[config.mk]
export PLATFORM = ihp-sg13g2
export DESIGN_NAME = score_keeper
export DESIGN_NICKNAME = d
export VERILOG_FILES = /design/src/rtl/pong_pkg.sv /design/src/rtl/bcd2_counter.sv /design/src/rtl/score_keeper.sv
export VERILOG_INCLUDE_DIRS = /design/src /design/src/rtl
export SDC_FILE = /design/constraint.sdc
export NUM_CORES = 1
export LEC_CHECK = 0
export ABC_AREA = 1
export BUFFER_PORTS_ARGS = -buffer_cell sg13g2_buf_2
export CAP_MARGIN = 20
export CORE_UTILIZATION = 50
export CTS_BUF_LIST = sg13g2_buf_4 sg13g2_buf_8
export DETAILED_ROUTE_END_ITERATION = 8
export PLACE_DENSITY_LB_ADDON = 0.08
export SLEW_MARGIN = 0
export SYNTH_ARGS = -nofsm -noshare
export SYNTH_HDL_FRONTEND = slang
export SYNTH_SLANG_ARGS = --single-unit
[constraint.sdc]
create_clock -name clk_i -period 1.4 [get_ports clk_i]
set_clock_uncertainty 0.05 [all_clocks]
set_input_delay 0.21 -clock clk_i [delete_from_list [all_inputs] [get_ports clk_i]]
set_output_delay 0.21 -clock clk_i [all_outputs]
set_load 0.05 [all_outputs]
[src/rtl/config.svh]
// Screen geometry shared by the game logic and the score keeper.
// Goal thresholds are sized to the ball position width so comparisons stay width-clean.
`ifndef PONG_CONFIG_SVH
`define PONG_CONFIG_SVH

`define X_POS_W       10
`define SCREEN_BORDER 10'd8
`define SCREEN_H_RES  10'd640

`endif

[src/rtl/pong_pkg.sv]
// Shared types and BCD helpers for the pong score keeper.
package pong_pkg;

    typedef enum logic [1:0] {
        SERVE = 2'd0,
        PLAY  = 2'd1,
        OVER  = 2'd2
    } score_state_t;

    typedef logic [7:0] bcd2_t;

    // Two-digit BCD increment; 99 wraps to 00.
    function automatic bcd2_t bcd_inc(input bcd2_t v);
        bcd2_t r;
        if (v[3:0] != 4'd9) begin
            r = {v[7:4], v[3:0] + 4'd1};
        end else if (v[7:4] != 4'd9) begin
            r = {v[7:4] + 4'd1, 4'd0};
        end else begin
            r = 8'h00;
        end
        return r;
    endfunction

    function automatic bcd2_t to_bcd(input int v);
        return {4'(v / 10), 4'(v % 10)};
    endfunction

endpackage

[src/rtl/bcd2_counter.sv]
// Two-digit BCD score counter with synchronous clear (clear wins over increment).
module bcd2_counter
    import pong_pkg::*;
(
    input  logic       clk_i,
    input  logic       rst_ni,
    input  logic       inc_i,
    input  logic       clr_i,
    output logic [7:0] count_o
);

    bcd2_t count_q, count_d;

    always_comb begin
        count_d = count_q;
        if (clr_i) begin
            count_d = 8'h00;
        end else if (inc_i) begin
            count_d = bcd_inc(count_q);
        end
    end

    always_ff @(posedge clk_i or negedge rst_ni) begin
        if (!rst_ni) begin
            count_q <= 8'h00;
        end else begin
            count_q <= count_d;
        end
    end

    assign count_o = count_q;

endmodule

[src/rtl/score_keeper.sv]
// Pong score keeper: goal detection, BCD scores, SERVE/PLAY/OVER sequencing.
// SCORE_SERVE_PAUSE_EN builds the serve pause counter; otherwise SERVE lasts one cycle.
`include "config.svh"

module score_keeper
    import pong_pkg::*;
#(
    parameter int WIN_SCORE    = 11,
    parameter int SERVE_FRAMES = 60
) (
    input  logic                clk_i,
    input  logic                rst_ni,
    input  logic                new_frame_i,
    input  logic [`X_POS_W-1:0] ball_x_i,
    input  logic                restart_i,
    output logic [7:0]          player_score_o,
    output logic [7:0]          enemy_score_o,
    output logic                serve_hold_o,
    output logic                score_evt_o,
    output logic                game_over_o,
    output logic                winner_o,
    output logic [1:0]          state_o
);

    localparam bcd2_t WIN_BCD = to_bcd(WIN_SCORE);

    score_state_t state_q, state_d;
    logic  armed_q, armed_d, winner_q, winner_d, evt_q, evt_d, restart_q;
    logic  serve_done, sample, player_goal, enemy_goal, scoring;
    logic  player_pt, enemy_pt, point, win_hit, restart_rise, clr_scores;
    bcd2_t player_score, enemy_score;

`ifdef SCORE_SERVE_PAUSE_EN
    logic [7:0] cnt_q, cnt_d;

    // Held at SERVE_FRAMES outside SERVE so every entry starts from a full count.
    always_comb begin
        cnt_d = cnt_q;
        if (state_q != SERVE) begin
            cnt_d = 8'(SERVE_FRAMES);
        end else if (new_frame_i && cnt_q != 8'd0) begin
            cnt_d = cnt_q - 8'd1;
        end
    end

    always_ff @(posedge clk_i or negedge rst_ni) begin
        if (!rst_ni) begin
            cnt_q <= 8'(SERVE_FRAMES);
        end else begin
            cnt_q <= cnt_d;
        end
    end

    assign serve_done = (cnt_q == 8'd0);
`else
    localparam int serve_frames_unused = SERVE_FRAMES;
    assign serve_done = 1'b1;
`endif

    // A strobe landing on the serve-to-play transition is discarded entirely.
    assign sample       = new_frame_i && !(state_q == SERVE && serve_done);
    assign player_goal  = (ball_x_i < `SCREEN_BORDER);
    assign enemy_goal   = (ball_x_i > `SCREEN_H_RES);
    assign scoring      = sample && armed_q && (state_q == PLAY);
    assign player_pt    = scoring && player_goal;
    assign enemy_pt     = scoring && enemy_goal;
    assign point        = player_pt || enemy_pt;
    assign win_hit      = (player_pt && (bcd_inc(player_score) == WIN_BCD)) ||
                          (enemy_pt  && (bcd_inc(enemy_score)  == WIN_BCD));
    assign restart_rise = restart_i && !restart_q;
    assign clr_scores   = (state_q == OVER) && restart_rise;

    bcd2_counter u_player (
        .clk_i   (clk_i),
        .rst_ni  (rst_ni),
        .inc_i   (player_pt),
        .clr_i   (clr_scores),
        .count_o (player_score)
    );

    bcd2_counter u_enemy (
        .clk_i   (clk_i),
        .rst_ni  (rst_ni),
        .inc_i   (enemy_pt),
        .clr_i   (clr_scores),
        .count_o (enemy_score)
    );

    always_ff @(posedge clk_i or negedge rst_ni) begin
        if (!rst_ni) begin
            state_q <= SERVE;
        end else begin
            state_q <= state_d;
        end
    end

    always_comb begin
        state_d = state_q;
        case (state_q)
            SERVE:   if (serve_done) state_d = PLAY;
            PLAY:    if (point) state_d = win_hit ? OVER : SERVE;
            OVER:    if (restart_rise) state_d = SERVE;
            default: state_d = SERVE;
        endcase
    end

    always_comb begin
        game_over_o = (state_q == OVER);
`ifdef SCORE_SERVE_PAUSE_EN
        serve_hold_o = (state_q != PLAY);
`else
        serve_hold_o = (state_q == OVER);
`endif
    end

    // Armed drops on a scored goal and returns on the next in-bounds sample.
    always_comb begin
        armed_d = armed_q;
        if (sample) begin
            if (!player_goal && !enemy_goal) begin
                armed_d = 1'b1;
            end else if (point) begin
                armed_d = 1'b0;
            end
        end
        winner_d = winner_q;
        if (win_hit) begin
            winner_d = player_pt;
        end
        evt_d = point;
    end

    always_ff @(posedge clk_i or negedge rst_ni) begin
        if (!rst_ni) begin
            armed_q   <= 1'b1;
            winner_q  <= 1'b0;
            evt_q     <= 1'b0;
            restart_q <= 1'b0;
        end else begin
            armed_q   <= armed_d;
            winner_q  <= winner_d;
            evt_q     <= evt_d;
            restart_q <= restart_i;
        end
    end

    assign player_score_o = player_score;
    assign enemy_score_o  = enemy_score;
    assign score_evt_o    = evt_q;
    assign winner_o       = winner_q;
    assign state_o        = state_q;

endmodule
==> qor.txt <==
Status -> finished, final reports clean
Metal3 routed WL -> 1.92 mm
Flop2flop setup slack -> 250 ps
Detailed Routing Iterations Pass 1 -> 4
Xor/xnor share of the synthesized area -> 0
Port Buffers -> 35
DRT antenna net count -> 0
Max-fanout violation count -> 0
DR top layer -> Metal4
CTS HTree Levels -> 2
Pre-CTS setup slack -> 112 ps
Chip width -> 104 µm
Max-slew violations -> 0
Post-CTS Setup Bufs -> 0
Vias per cell -> 5.50
N_taps -> 0
Netlist cell types -> 21
WS Path Type -> reg -> reg
Total power -> 1.85 mW
Post-synthesis compound-gate area fraction -> 0.0971
CTS Buf Count -> 5
Clock Tree Buf Depth -> 2
Kind of end point of the critical path -> register
Hold Buf Count CTS -> 0
Synthesis warning total -> 1
Min-Delay Path Class -> in -> reg
Flops & latches, synth -> 22
Fill cell count -> 241
Setup TNS -> 0 ps
Routed wire length -> 4.70 mm
Worst slew pin tran -> 228 ps
CTS Sinks -> 22
Req. time, crit path -> 1400 ps
Peak supply drop -> 0.00581 V
PD cells -> 649 nW/µm²
Initial antenna violation count -> 0
Rel. slew slack -> 0.909
Post-DP Area -> 2750 µm²
Hold Slack -> 67.7 ps
RSZ-0062 raised after global routing -> false
Initial Util -> 0.542
Mapped Nets -> 198
F_max -> 867 MHz
Die Height -> 104 µm
CP Buf/Inv Count -> 0
Via Count -> 1277
Mapped Cells -> 184
Final Hold Viols -> 0
Final setup margin -> 246 ps
Design area -> 2850 µm²
Simple-gate portion of the synthesized area -> 0.367
Critical path's largest stage delay -> 240 ps
Sequential area share after synthesis -> 0.447
# IOs -> 36
Root buffer cell -> buf_4
Iter 0 DRT Violations -> 87
Drt drc -> 0
Die ar. -> 10900 µm²
Metal4 WL -> 111 µm
CTS tree -> done
Leak -> 114 nW
FP Rows -> 17
Slowest CP cell -> dfrbpq_1
WL Metal2 -> 2.66 mm
Mux contribution to synthesized area -> 0
Largest family of logic cells by synthesized area -> simple AND/OR/NAND/NOR gates
Crit path max fanout -> 5
N_diodes -> 0
Crit-path cells -> nand2_1, nor3_2, nand2_1, nand2_1, nand2_2, nand2_1, nand2b_1, o21ai_1
Syn Std Cell Area -> 2410 µm²
Total gr overflow -> 0
Max-cap violations -> 0
CP Launch Type -> register
CP dominant cell by count -> nand2_1
GRT Resource Usage Total -> 0.0638
Share of cells above drive strength 1 -> 0.276
Vias in the first global route -> 1290
Final Cycle Share -> 0.824
DR WL/cell -> 20.3 µm
Top delay family on crit path -> simple AND/OR/NAND/NOR gates
Syn_area_per_cell -> 13.1 µm²
Clk pin slew, worst setup/hold paths -> 40 ps
Tmin final -> 1150 ps
CP Data Arrival Time -> 1160 ps
GP Congestion -> 0.465
Layout Nets -> 246
Area delta synth->final -> 18.4%
CORE AREA -> 4440 µm²
Resized Gates After CTS -> 0
First-pass GRT wire length -> 7.78 mm
Setup violators final -> 0
Skew-Pair Late Insertion Delay -> 190 ps
Post-DP HPWL -> 3.77 mm
Maximum number of pins on one net before global-route repair -> 9
[area by class of cell]
cell class | count | area [µm²] | share of cell area
clock inverter | 2 | 10.9 | 0.00381
sequential | 22 | 1080 | 0.378
timing repair buffer | 43 | 383 | 0.134
clock buffer | 5 | 72.6 | 0.0254
inverter | 32 | 191 | 0.0668
multi-input combinational | 128 | 1120 | 0.392
[per-stage QoR]
step,cells,util
floorplan,184,-
global placement,223,0.619
detailed placement,223,0.619
CTS,230,0.638
global route,232,0.643
finish,232,0.643
[Yosys cell counts, drive strengths merged]
cell     n  area (µm²)
nand4    2        21.8
nand3   10        90.7
nand2   50         388
inv     32         191
o21ai   10        90.7
buf      2        21.8
a22oi    3        32.5
a21oi    9        81.6
nand2b   3        27.2
a221oi   2        29.0
nor2    29         240
nor4     1        21.8
nor2b    3        27.2
nor3     6        68.9
dfrbpq  22        1080
[final timing paths]
path                                         start                   to  cells after the start
worst min-delay path                     restart_i            restart_q                      1
min in group asynchronous                   rst_ni   u_enemy.count_o[3]                      1
max in group asynchronous                   rst_ni  u_player.count_o[1]                      2
worst max-delay path            u_enemy.count_o[0]   u_enemy.count_o[7]                      8
worst min register to register            winner_o             winner_o                      2
worst max register to register  u_enemy.count_o[0]   u_enemy.count_o[7]                      8
[placed cells by master (no fill, tap or decap), drive strengths merged]
cell type	count
nand2b	3
a21oi	9
dfrbpq	22
nor2b	3
nor3	6
a221oi	2
a22oi	3
nand2	50
nand3	10
nor2	29
nand4	2
buf	48
o21ai	10
nor4	1
inv	34
[flip-flops by register name, summed over array words and instances, names as in the netlist]
name and count:
state_o 2, u_enemy.count_o 8, u_player.count_o 8, winner_o 1, armed_q 1, restart_q 1, score_evt_o 1
[routing by layer]
metal,vias up,GRT usage
Metal5,-,0
Metal4,0,0
Metal3,22,0.0958
Metal2,564,0.168
Metal1,691,-
[where the power goes]
group / internal, mW / switching [mW] / total [mW]
sequential: 0.968 / 0.0766 / 1.04
combinational: 0.158 / 0.374 / 0.532
clock: 0.136 / 0.140 / 0.276
total: 1.26 / 0.590 / 1.85
[kinds of logic after synthesis]
family / after synthesis
compound gates: 24
buf+inv: 34
simple gates: 104
flops: 22
(Power assumes the default switching activity.)
